<file path="src/rtl/clock_ctrl_if.sv">
// clock_ctrl_if: raw pushbutton/switch inputs and tick/mode outputs of clock_ctrl
interface clock_ctrl_if;
  logic btn_pause;
  logic sw_adjust;
  logic sw_sel;
  logic tick_1hz;
  logic tick_2hz;
  logic tick_active;
  logic count_enable;
  logic use_2hz;
  logic sel_minutes;
  logic sel_seconds;
  modport master (
    output btn_pause, sw_adjust, sw_sel,
    input  tick_1hz, tick_2hz, tick_active, count_enable, use_2hz, sel_minutes, sel_seconds
  );
  modport slave (
    input  btn_pause, sw_adjust, sw_sel,
    output tick_1hz, tick_2hz, tick_active, count_enable, use_2hz, sel_minutes, sel_seconds
  );
endinterface

</file>
<file path="src/rtl/clock_ctrl.sv">
// clock_ctrl: 2 Hz / 1 Hz tick divider, pause toggle FSM and adjust-mode selection.
// Define CLOCK_CTRL_DEBOUNCE_EN to debounce btn_pause over DEBOUNCE_CYCLES samples.
module clock_ctrl #(
  parameter int CLK_HZ          = 100_000_000,
  parameter int DEBOUNCE_CYCLES = 1_000_000
) (
  input logic          clk,
  input logic          rst_n,
  clock_ctrl_if.slave  bus
);
  localparam int HALF = CLK_HZ / 2;
  localparam int CW   = $clog2(HALF);

  if (CLK_HZ < 4 || CLK_HZ % 2 != 0 || DEBOUNCE_CYCLES < 2) begin : g_bad_params
    $error("clock_ctrl: CLK_HZ must be even and >= 4, DEBOUNCE_CYCLES >= 2");
  end

  typedef enum logic {RUN, PAUSED} state_e;

  logic [2:0]    sync1_q, sync2_q;
  logic [CW-1:0] div_q, div_d;
  logic          wrap;
  logic          phase_q, tick2_q, tick1_q, tick_act_q;
  logic          use2hz_q, sel_min_q, sel_sec_q;
  logic          lvl, prev_q, press;
  state_e        state_q, state_d;

  // two-flop synchronizers for {btn_pause, sw_adjust, sw_sel}
  always_ff @(posedge clk) begin
    if (!rst_n) begin
      sync1_q <= '0;
      sync2_q <= '0;
    end else begin
      sync1_q <= {bus.btn_pause, bus.sw_adjust, bus.sw_sel};
      sync2_q <= sync1_q;
    end
  end

  assign wrap  = div_q == CW'(HALF - 1);
  assign div_d = wrap ? '0 : div_q + CW'(1);

  // free-running divider, phase flop and registered tick/mode outputs
  always_ff @(posedge clk) begin
    if (!rst_n) begin
      div_q      <= '0;
      phase_q    <= 1'b0;
      tick2_q    <= 1'b0;
      tick1_q    <= 1'b0;
      tick_act_q <= 1'b0;
      use2hz_q   <= 1'b0;
      sel_min_q  <= 1'b0;
      sel_sec_q  <= 1'b0;
    end else begin
      div_q      <= div_d;
      phase_q    <= phase_q ^ wrap;
      tick2_q    <= wrap;
      tick1_q    <= wrap & phase_q;
      tick_act_q <= wrap & (use2hz_q | phase_q);
      use2hz_q   <= sync2_q[1];
      sel_min_q  <= sync2_q[1] & ~sync2_q[0];
      sel_sec_q  <= sync2_q[1] & sync2_q[0];
    end
  end

`ifdef CLOCK_CTRL_DEBOUNCE_EN
  localparam int DW = $clog2(DEBOUNCE_CYCLES);
  logic [DW-1:0] deb_q, deb_d;
  logic          lvl_q, lvl_d;

  // count consecutive samples differing from the accepted level; accept on the last one
  always_comb begin
    deb_d = '0;
    lvl_d = lvl_q;
    if (sync2_q[2] != lvl_q) begin
      if (deb_q == DW'(DEBOUNCE_CYCLES - 1)) lvl_d = sync2_q[2];
      else deb_d = deb_q + DW'(1);
    end
  end

  // debounce counter and accepted button level
  always_ff @(posedge clk) begin
    if (!rst_n) begin
      deb_q <= '0;
      lvl_q <= 1'b0;
    end else begin
      deb_q <= deb_d;
      lvl_q <= lvl_d;
    end
  end

  assign lvl = lvl_q;
`else
  assign lvl = sync2_q[2];
`endif

  // previous button level for rising-edge press detection
  always_ff @(posedge clk) begin
    if (!rst_n) prev_q <= 1'b0;
    else prev_q <= lvl;
  end

  assign press = lvl & ~prev_q;

  // pause FSM state register
  always_ff @(posedge clk) begin
    if (!rst_n) state_q <= RUN;
    else state_q <= state_d;
  end

  // each press toggles between RUN and PAUSED
  always_comb begin
    state_d = state_q;
    if (press) state_d = (state_q == RUN) ? PAUSED : RUN;
  end

  assign bus.tick_1hz     = tick1_q;
  assign bus.tick_2hz     = tick2_q;
  assign bus.tick_active  = tick_act_q;
  assign bus.count_enable = state_q == RUN;
  assign bus.use_2hz      = use2hz_q;
  assign bus.sel_minutes  = sel_min_q;
  assign bus.sel_seconds  = sel_sec_q;
endmodule
</file>
<file path="src/flat_wrapper.sv">
// flat-port wrapper written by rule: the top's interface ports become plain ports
module clock_ctrl_flat 
#(
  parameter int CLK_HZ          = 100_000_000,
  parameter int DEBOUNCE_CYCLES = 1_000_000
)
  (clk, rst_n, bus_btn_pause, bus_sw_adjust, bus_sw_sel, bus_tick_1hz, bus_tick_2hz, bus_tick_active, bus_count_enable, bus_use_2hz, bus_sel_minutes, bus_sel_seconds);
  clock_ctrl_if bus_i ();
  input logic clk;
  input logic rst_n;
  input wire logic [$bits(bus_i.btn_pause)-1:0] bus_btn_pause;
  input wire logic [$bits(bus_i.sw_adjust)-1:0] bus_sw_adjust;
  input wire logic [$bits(bus_i.sw_sel)-1:0] bus_sw_sel;
  output wire logic [$bits(bus_i.tick_1hz)-1:0] bus_tick_1hz;
  output wire logic [$bits(bus_i.tick_2hz)-1:0] bus_tick_2hz;
  output wire logic [$bits(bus_i.tick_active)-1:0] bus_tick_active;
  output wire logic [$bits(bus_i.count_enable)-1:0] bus_count_enable;
  output wire logic [$bits(bus_i.use_2hz)-1:0] bus_use_2hz;
  output wire logic [$bits(bus_i.sel_minutes)-1:0] bus_sel_minutes;
  output wire logic [$bits(bus_i.sel_seconds)-1:0] bus_sel_seconds;
  assign bus_i.btn_pause = bus_btn_pause;
  assign bus_i.sw_adjust = bus_sw_adjust;
  assign bus_i.sw_sel = bus_sw_sel;
  assign bus_tick_1hz = bus_i.tick_1hz;
  assign bus_tick_2hz = bus_i.tick_2hz;
  assign bus_tick_active = bus_i.tick_active;
  assign bus_count_enable = bus_i.count_enable;
  assign bus_use_2hz = bus_i.use_2hz;
  assign bus_sel_minutes = bus_i.sel_minutes;
  assign bus_sel_seconds = bus_i.sel_seconds;
  clock_ctrl #(.CLK_HZ(CLK_HZ), .DEBOUNCE_CYCLES(DEBOUNCE_CYCLES)) u_core (.clk(clk), .rst_n(rst_n), .bus(bus_i));
endmodule
</file>
<file path="config.mk">
export PLATFORM = ihp-sg13g2
export DESIGN_NAME = clock_ctrl_flat
export DESIGN_NICKNAME = d
export VERILOG_FILES = /design/src/rtl/clock_ctrl_if.sv /design/src/rtl/clock_ctrl.sv /design/src/flat_wrapper.sv
export SDC_FILE = /design/constraint.sdc
export NUM_CORES = 1
export LEC_CHECK = 0
export BUFFER_PORTS_ARGS = -buffer_cell sg13g2_buf_2
export CAP_MARGIN = 0
export CORE_ASPECT_RATIO = 1.4
export CORE_MARGIN = 18
export CORE_UTILIZATION = 56
export CTS_CLUSTER_DIAMETER = 60
export DETAILED_ROUTE_END_ITERATION = 12
export GPL_TIMING_DRIVEN = 0
export PLACE_DENSITY = 0.78
export SLEW_MARGIN = 15
export SYNTH_ARGS = -nofsm -noshare
export SYNTH_HDL_FRONTEND = slang
export SYNTH_SLANG_ARGS = --single-unit
</file>
<file path="constraint.sdc">
create_clock -name clk -period 2.2 [get_ports clk]
set_input_delay 0.33 -clock clk [delete_from_list [all_inputs] [get_ports clk]]
set_output_delay 0.33 -clock clk [all_outputs]
set_load 0.005 [all_outputs]
</file>
==> results.py, run 1 <==
metrics = {
    "status": {
        "status": "finished, final reports clean",
    },
    "sta": {
        "finClkSkew_ns": 0.005138,
        "hold_ws_ns": 0.2459,
        "drv_fanout": 0,
        "fin_tns_setup_ns": 0,
        "min_period_ns": 1.766,
        "maxSlewHeadroom": 0.8831,
        "fmax_ghz": 0.5661,
        "hold_viol": 0,
        "worst_slew_pin_slew_ns": 0.2930,
        "rsz0062_at_grt": "no",
        "period_share": 0.8029,
        "setup_violations": 0,
        "slew_violations": 0,
    },
    "worst_setup_path": {
        "critPathKind": "flip-flop to flip-flop",
        "r2r_cells": 8,
        "critPathCaptureType": "flip-flop",
        "start_kind": "flip-flop",
        "cp.required_ns": 2.31,
        "arrival_ns": 1.88,
        "path_max_fanout": 8,
    },
    "power_and_ir_drop": {
        "ir_drop_uv": 2379,
        "power_leakage_nw": 148.2,
        "power_frac_seq": 0.738,
        "switchingPower_w": 0.0001975,
        "p_comb_frac": 0.023,
        "p_int_w": 0.001189,
        "swShare": 0.1424,
        "power.density_nw_per_um2": 318.0,
        "pwr-share-clk": 0.239,
    },
    "detailed_routing": {
        "drc_errors": 0,
        "wl_metal2_mm": 3.325,
        "wl_per_cell_um": 20.11,
        "wirelength_mm": 5.471,
        "wl_metal4_um": 73,
        "drtAntennaViolNets": 0,
        "highest_layer": "Metal5",
        "vias_per_cell": 5.710,
        "wl_metal3_mm": 2.070,
        "drt-pass1-iter-count": 4,
        "drtIter0Drc": 126,
        "num_vias": 1553,
    },
    "global_routing": {
        "grtUsageTotal": 0.06135,
        "grt_pass1_vias": 1629,
        "grt_pass1_wl_mm": 9.223,
        "grt_remaining_overflow": 0,
        "grt_max_degree": 9,
        "antenna_found_initial": 0,
    },
    "flow_run": {
        "maxCapViolCount": 0,
    },
    "clock_network": {
        "worstSkewPairLatency_ns": 0.23,
        "htreeDepth": 3,
        "cts_resized": 0,
        "cts_num_sinks": 41,
        "cts_buffers": 9,
        "clock_path_buffers": 2,
        "postCtsSetupRepairBufs": 0,
        "clkTransAtPathRegs_ns": 0.04,
        "clock-root-buffer": "buf_4",
        "cts_tree": "built",
        "cts_hold_buf": 0,
    },
    "floorplanning": {
        "io_pins": 12,
        "tap-cell-count": 0,
        "die_height_um": 132.5,
        "die_area_um2": 13900,
        "die-width_um": 104.9,
        "core_um2": 6486,
        "rows": 25,
        "start_util": 0.5740,
    },
    "final_layout": {
        "design_area_um2": 4362,
        "utilization": 0.6724,
        "drive_above_1_share": 0.1434,
        "antenna_cells": 0,
        "final_cell_mix": "dfrbpq_1 (41), tiehi (41), buf_1 (16)",
        "reg.largest.list": "u_core.div_q (26), u_core.sync1_q (3), u_core.sync2_q (3)",
        "area_delta_synth_final_pct": 17.15,
        "fin_nets": 272,
        "regMostFlops": "u_core.div_q",
        "largest_reg_flops": 26,
    },
    "place": {
        "place.gp.congestion": 0.4478,
        "place_area_um2": 4193,
        "dp_hpwl_mm": 4.100,
        "port-buffer-count": 11,
    },
    "synth": {
        "ys_seq_area_frac": 0.5395,
        "synth_area_leaders": "dfrbpq_1 (54%), a221oi_1 (5.1%), nor3_2 (4.8%)",
        "yosysTopAreaCellShare": 0.5395,
        "ys_ff_latch": 41,
        "ys_warn_count": 1,
        "netlist_area_um2": 3723,
        "synth_top_area_cell": "dfrbpq_1",
        "ys_types": 30,
        "avgSynthCellArea_um2": 19.19,
        "netlist_instances": 194,
    },
    "min_path": {
        "holdPathStages": 1,
        "hold_class": "flip-flop to flip-flop",
    },
}
-- per-stage QoR --
stage	power, W	instances	setup WS (ns)
2_1_floorplan	0.001057	234	1.037
3_3_place_gp	0.001065	245	0.8316
3_5_place_dp	0.001067	256	0.4188
4_1_cts	0.001394	272	0.4047
5_1_grt	0.001433	272	0.2551
6_report	0.001387	272	0.4337
-- worst max-delay path, cell delays in order (launching register included) --
cell and delay, ns:
dfrbpq_1 0.24, nand4_1 0.20, buf_4 0.14, buf_1 0.15
or2_1 0.16, nor4_2 0.28, buf_8 0.15, buf_1 0.23
nor3_2 0.09
-- synth_stat cells (all sizes together) --
cell type   n
nor3       15
nand2      10
nand4       7
tiehi       1
inv         8
nor2b       3
a21o        1
nand3b      3
o21ai      12
buf        11
xor2        2
and2       13
nor2        7
nor4        6
or3         7
dfrbpq     41
or4         6
a221oi     13
and3        2
or2         2
nand2b      1
and4        2
mux2        1
xnor2      11
nand3       9
-- per-layer routing --
| metal | global-route usage | vias up |
|---|---|---|
| Metal5 | 0 | - |
| Metal4 | 0 | 2 |
| Metal3 | 0.08247 | 21 |
| Metal2 | 0.1739 | 684 |
| Metal1 | - | 846 |
-- layout make-up --
| class | instances | area (µm²) |
|---|---|---|
| Fill cell | 330 | 2125 |
| Sequential cell | 41 | 2009 |
| Multi-Input combinational cell | 133 | 1542 |
| Tie cell | 41 | 297.6 |
| Timing Repair Buffer | 22 | 179.6 |
| Clock buffer | 9 | 130.6 |
| Buffer | 11 | 121.6 |
| Inverter | 8 | 43.55 |
| Clock inverter | 7 | 38.10 |
-- cells by family after synthesis --
family,synth area share
other,0.001949
AND/OR/NAND/NOR,0.2753
buffers and inverters,0.04435
AO/OA/AOI/OAI,0.08333
XOR/XNOR,0.05068
multiplexers,0.004873
flip-flops,0.5395
-- path summary, 6_finish.rpt --
| kind | from | endpoint | slack (ns) |
|---|---|---|---|
| worst max register to register | u_core.div_q[0] | u_core.div_q[2] | 0.43 |
| worst min register to register | u_core.sync2_q[0] | u_core.bus.sel_minutes | 0.25 |
| worst min-delay path | u_core.sync2_q[0] | u_core.bus.sel_minutes | 0.25 |
| worst max-delay path | u_core.div_q[0] | u_core.div_q[2] | 0.43 |
-- power by group through the flow --
stage / clock network, W / logic (W) / registers [W]
floorplan: 0 / 0.0000215 / 0.00104
global placement: 0 / 0.0000287 / 0.00104
detailed placement: 0 / 0.0000308 / 0.00104
CTS: 0.000339 / 0.0000309 / 0.00102
global route: 0.000373 / 0.0000368 / 0.00102
finish: 0.000332 / 0.0000315 / 0.00102
Power figures use the tool's default switching activity.
==> run 2, diff against run 1 <==
- CORE_UTILIZATION: 56 -> 54
- clock period: 2.2 -> 1.54 ns (I/O delays scaled with it)
==> run 2 against run 1 <==
Against the previous run:
- cell count grew 2.2%
- utilization shrank 0.13 points
- clock skew grew 0.0022 ns
- largest cell class unchanged
- flip-flop and latch count is the same
- worst setup slack worse by 0.35 ns
- largest power group unchanged
- maximum frequency up 22%
- via count shrank 0.84%
- power rose by 42%
- die area increased by 2.6%
- critical endpoint is now u_core.div_q[24]
==> results.py, run 2 (synthesis results as in run 1) <==
metrics = {
    "global_routing": {
        "antenna_found_initial": 0,
        "grt_pass1_wl_mm": 9.331,
        "grt_remaining_overflow": 0,
        "grtUsageTotal": 0.05975,
        "grt_pass1_vias": 1597,
        "grt_max_degree": 9,
    },
    "worst_setup_path": {
        "critPathKind": "flip-flop to flip-flop",
        "start_kind": "flip-flop",
        "critPathLaunch": "u_core.div_q[17]",
        "critPathCaptureType": "flip-flop",
        "cp.required_ns": 1.62,
        "arrival_ns": 1.53,
        "r2r_start": "u_core.div_q[17]",
        "r2r_cells": 7,
        "path_max_fanout": 8,
    },
    "floorplanning": {
        "io_pins": 12,
        "die_height_um": 134.2,
        "die-width_um": 106.2,
        "core_um2": 6577,
        "tap-cell-count": 0,
        "rows": 25,
        "die_area_um2": 14250,
        "start_util": 0.5661,
    },
    "clock_network": {
        "cts_buffers": 9,
        "cts_hold_buf": 0,
        "clock_path_buffers": 2,
        "cts_tree": "built",
        "clkTransAtPathRegs_ns": 0.04,
        "htreeDepth": 3,
        "worstSkewPairLatency_ns": 0.22,
        "cts_num_sinks": 41,
        "clock-root-buffer": "buf_4",
    },
    "detailed_routing": {
        "wirelength_mm": 5.547,
        "drtIter0Drc": 101,
        "drc_errors": 0,
        "vias_per_cell": 5.540,
        "wl_metal4_um": 221,
        "drtAntennaViolNets": 0,
        "wl_metal2_mm": 3.240,
        "highest_layer": "Metal4",
        "wl_per_cell_um": 19.95,
        "wl_metal3_mm": 2.085,
        "num_vias": 1540,
        "drt-pass1-iter-count": 4,
    },
    "final_layout": {
        "antenna_cells": 0,
        "multi_input_area_um2": 1546,
        "regMostFlops": "u_core.div_q",
        "final_cell_mix": "tiehi (41), dfrbpq_1 (40), buf_1 (20)",
        "ff_latch_area_um2": 2010,
        "area_delta_synth_final_pct": 18.57,
        "largest_reg_flops": 26,
        "nFillCells": 337,
        "layout.cells.most_common": "tiehi",
        "reg.largest.list": "u_core.div_q (26), u_core.sync1_q (3), u_core.sync2_q (3)",
        "fin_nets": 278,
        "drive_above_1_share": 0.1547,
    },
    "power_and_ir_drop": {
        "ir_drop_uv": 6584,
        "power_w": 0.001975,
        "power.density_nw_per_um2": 447.5,
        "power_leakage_nw": 149.9,
    },
    "sta": {
        "slew_violations": 0,
        "hold_viol": 0,
        "period_share": 0.9432,
        "drv_fanout": 0,
        "fmax_ghz": 0.6884,
        "worst_slew_pin_slew_ns": 0.2655,
        "maxSlewHeadroom": 0.8941,
        "finClkSkew_ns": 0.007340,
        "setup_violations": 0,
        "min_period_ns": 1.453,
        "hold_ws_ns": 0.1610,
    },
    "flow_run": {
        "maxCapViolCount": 0,
    },
    "min_path": {
        "hold_class": "input port to flip-flop",
        "min-delay-start": "bus_btn_pause",
        "holdPathStages": 2,
    },
    "place": {
        "dp_hpwl_mm": 4.185,
        "place.gp.congestion": 0.4481,
        "port-buffer-count": 11,
    },
    "status": {
        "status": "finished, final reports clean",
    },
}
-- run 2: cell count changes in the layout (fill, tap and decap cells not counted), sizes merged --
cell	delta
buf	+6
-- run 2: cell type report --
cell class,count,share of cell area
repair buffers,28,0.05138
inverters,8,0.009864
multi-input cells,133,0.3502
plain buffers,11,0.02754
clock inverters,7,0.008631
clock buffers,9,0.02959
flip-flops and latches,41,0.4554
tie cells,41,0.06741
-- run 2: path summary, 6_finish.rpt --
kind | end | slack, ns
max reg2reg | u_core.div_q[24] | 0.09
min | u_core.sync1_q[2] | 0.16
min reg2reg | u_core.bus.sel_minutes | 0.24
max | u_core.div_q[24] | 0.09
-- run 2: routing by layer --
layer | vias up | track usage
Metal1 | 862 | -
Metal2 | 637 | 0.1619
Metal3 | 41 | 0.08579
Metal4 | 0 | 0
Metal5 | - | 0
-- run 2: worst max-delay path: stages (launching register included) --
cell,delay (ns)
dfrbpq_1,0.22
and2_1,0.10
buf_1,0.16
nand3_1,0.19
nor3_2,0.19
buf_2,0.15
buf_1,0.18
a221oi_1,0.13
-- run 2: per-stage QoR --
stage | util | TNS, ns | area, µm² | setup slack, ns | std cells
after detailed placement | 0.6375 | -1.744 | 4193 | -0.1982 | 256
after global routing | 0.6712 | -0.05276 | 4414 | -0.02119 | 278
after global placement | 0.6254 | 0 | 4113 | 0.1833 | 245
final | 0.6712 | 0 | 4414 | 0.08744 | 278
after floorplan | - | 0 | 4013 | 0.3773 | 234
after CTS | 0.6654 | 0 | 4376 | 0.04548 | 273
-- run 2: what timing repair did --
item / 4_1_cts / 5_1_grt
pin swaps: 1 / 3
setup buffers: 1 / 5
endpoints found under the setup margin: 16 / 19
endpoints found under the hold margin: 0 / 0
resized for setup: 3 / 1
-- run 2: where the power goes --
group | internal [W] | switching, W | total [W]
combinational | 0.0000160 | 0.0000297 | 0.0000458
clock | 0.000228 | 0.000239 | 0.000467
sequential | 0.00146 | 0.00000667 | 0.00146
total | 0.00170 | 0.000275 | 0.00198
==> run 3, diff against run 2 <==
- CORE_ASPECT_RATIO: 1.4 -> default
==> run 3 against run 2 <==
Against the previous run:
- count of clock-buffer cells in the layout stayed put
- critical path depth stayed put
- utilization grew 0.076 points
==> results.py, run 3 (synthesis results as in run 1) <==
metrics = {
    "status": {
        "status": "finished, final reports clean",
    },
    "power_and_ir_drop": {
        "switchingPower_w": 0.0002791,
        "p_comb_frac": 0.023,
        "pwr-share-clk": 0.238,
        "power_w": 0.001979,
        "power.density_nw_per_um2": 449.3,
        "swShare": 0.1410,
        "ir_drop_uv": 1717,
        "power_leakage_nw": 147.1,
        "p_int_w": 0.001699,
        "power_frac_seq": 0.739,
    },
    "floorplanning": {
        "die_height_um": 119.0,
        "tap-cell-count": 0,
        "start_util": 0.5681,
        "core_um2": 6554,
        "die-width_um": 119.0,
        "die_area_um2": 14170,
        "rows": 21,
        "io_pins": 12,
    },
    "global_routing": {
        "grt_max_degree": 9,
        "antenna_found_initial": 0,
        "grtUsageTotal": 0.06176,
        "grt_remaining_overflow": 0,
        "grt_pass1_wl_mm": 9.900,
        "grt_pass1_vias": 1712,
    },
    "final_layout": {
        "largest_reg_flops": 26,
        "reg.largest.list": "u_core.div_q (26), u_core.sync1_q (3), u_core.sync2_q (3)",
        "final_cell_mix": "dfrbpq_1 (41), tiehi (41), buf_2 (18)",
        "antenna_cells": 0,
        "area_delta_synth_final_pct": 18.27,
        "regMostFlops": "u_core.div_q",
        "fin_nets": 276,
        "fin_cells": 276,
        "drive_above_1_share": 0.1630,
    },
    "detailed_routing": {
        "drtIter0Drc": 130,
        "drtAntennaViolNets": 0,
        "vias_per_cell": 5.761,
        "drc_errors": 0,
        "drt-pass1-iter-count": 4,
        "wl_per_cell_um": 21.09,
        "wirelength_mm": 5.822,
        "num_vias": 1590,
    },
    "worst_setup_path": {
        "cp_top_family": "simple AND/OR/NAND/NOR gates",
        "critPathSlowestCell": "dfrbpq_1",
        "crit_buf_inv": 3,
        "start_kind": "flip-flop",
        "path_cells": "nand4_1, buf_2, or4_1, buf_4, buf_2, or4_1, a221oi_1",
        "path_max_fanout": 8,
        "critPathKind": "flip-flop to flip-flop",
        "arrival_ns": 1.52,
        "critPathCaptureType": "flip-flop",
        "critPathMaxStageDelay_ns": 0.26,
        "cp.required_ns": 1.62,
    },
    "sta": {
        "slew_violations": 0,
        "period_share": 0.9354,
        "finClkSkew_ns": 0.004187,
        "setup_violations": 0,
        "drv_fanout": 0,
        "maxSlewHeadroom": 0.8908,
        "fmax_ghz": 0.6942,
        "setup_ws_ns": 0.09944,
        "worst_slew_pin_slew_ns": 0.2737,
        "hold_viol": 0,
        "min_period_ns": 1.441,
    },
    "clock_network": {
        "clock-root-buffer": "buf_4",
        "worstSkewPairLatency_ns": 0.22,
        "cts_buffers": 9,
        "clkTransAtPathRegs_ns": 0.05,
        "cts_hold_buf": 0,
        "clock_path_buffers": 2,
        "htreeDepth": 3,
        "cts_num_sinks": 41,
        "cts_tree": "built",
    },
    "min_path": {
        "hold_class": "input port to flip-flop",
    },
    "place": {
        "dp_hpwl_mm": 4.251,
        "dpl.cell_count": 256,
        "port-buffer-count": 11,
        "pre_cts_ws_ns": -0.2145,
        "place.gp.congestion": 0.4524,
    },
    "flow_run": {
        "maxCapViolCount": 0,
    },
}
==> run 3: changes by cell type in the layout (fill, tap and decap cells not counted), sizes merged <==
cell / change
buf: -2
==> run 3: through the flow <==
stage	TNS [ns]	utilization	hold WS (ns)	instance area, µm²
floorplan	0	-	0.2251	4013
global placement	0	0.6276	0.2273	4113
detailed placement	-1.874	0.6398	0.2390	4193
CTS	0	0.6686	0.1510	4382
global route	-0.009892	0.6719	0.1414	4404
finish	0	0.6719	0.1616	4404
==> run 3: layer usage <==
layer   wire length [µm]  share of wire  track usage  up-vias
Metal5                 0              0            0        -
Metal4               173          0.030            0        0
Metal3              2412           0.41      0.09454       32
Metal2              3237           0.56       0.1608      699
Metal1                 -              -            -      859
==> run 3: worst paths after layout <==
check / cells after the start / start / slack, ns / endpoint
max: 7 / u_core.div_q[7] / 0.1 / u_core.div_q[23]
min reg2reg: 1 / u_core.sync2_q[0] / 0.25 / u_core.bus.sel_minutes
max reg2reg: 7 / u_core.div_q[7] / 0.1 / u_core.div_q[23]
min: 2 / bus_btn_pause / 0.16 / u_core.sync1_q[2]
==> run 3: area by class of cell <==
class / instances / area [µm²]
Fill cell: 341 / 2150
Sequential cell: 41 / 2009
Multi-Input combinational cell: 133 / 1546
Tie cell: 41 / 297.6
Timing Repair Buffer: 27 / 225.0
Clock buffer: 9 / 130.6
Buffer: 10 / 114.3
Inverter: 8 / 43.55
Clock inverter: 7 / 38.10
==> run 3: timing repair <==
action | in CTS | in global routing
cloned | 0 | 0
pin swaps | 1 | 2
gates resized for setup | 2 | 3
setup buffers | 2 | 3
setup endpoints to repair | 16 | 16
==> run 3: power groups by stage <==
| stage | clock network, W | logic (W) | registers, W |
|---|---|---|---|
| after floorplan | 0 | 0.0000307 | 0.00148 |
| after global placement | 0 | 0.0000411 | 0.00148 |
| after detailed placement | 0 | 0.0000447 | 0.00148 |
| after CTS | 0.000487 | 0.0000448 | 0.00146 |
| after global routing | 0.000536 | 0.0000539 | 0.00146 |
| final | 0.000471 | 0.0000461 | 0.00146 |
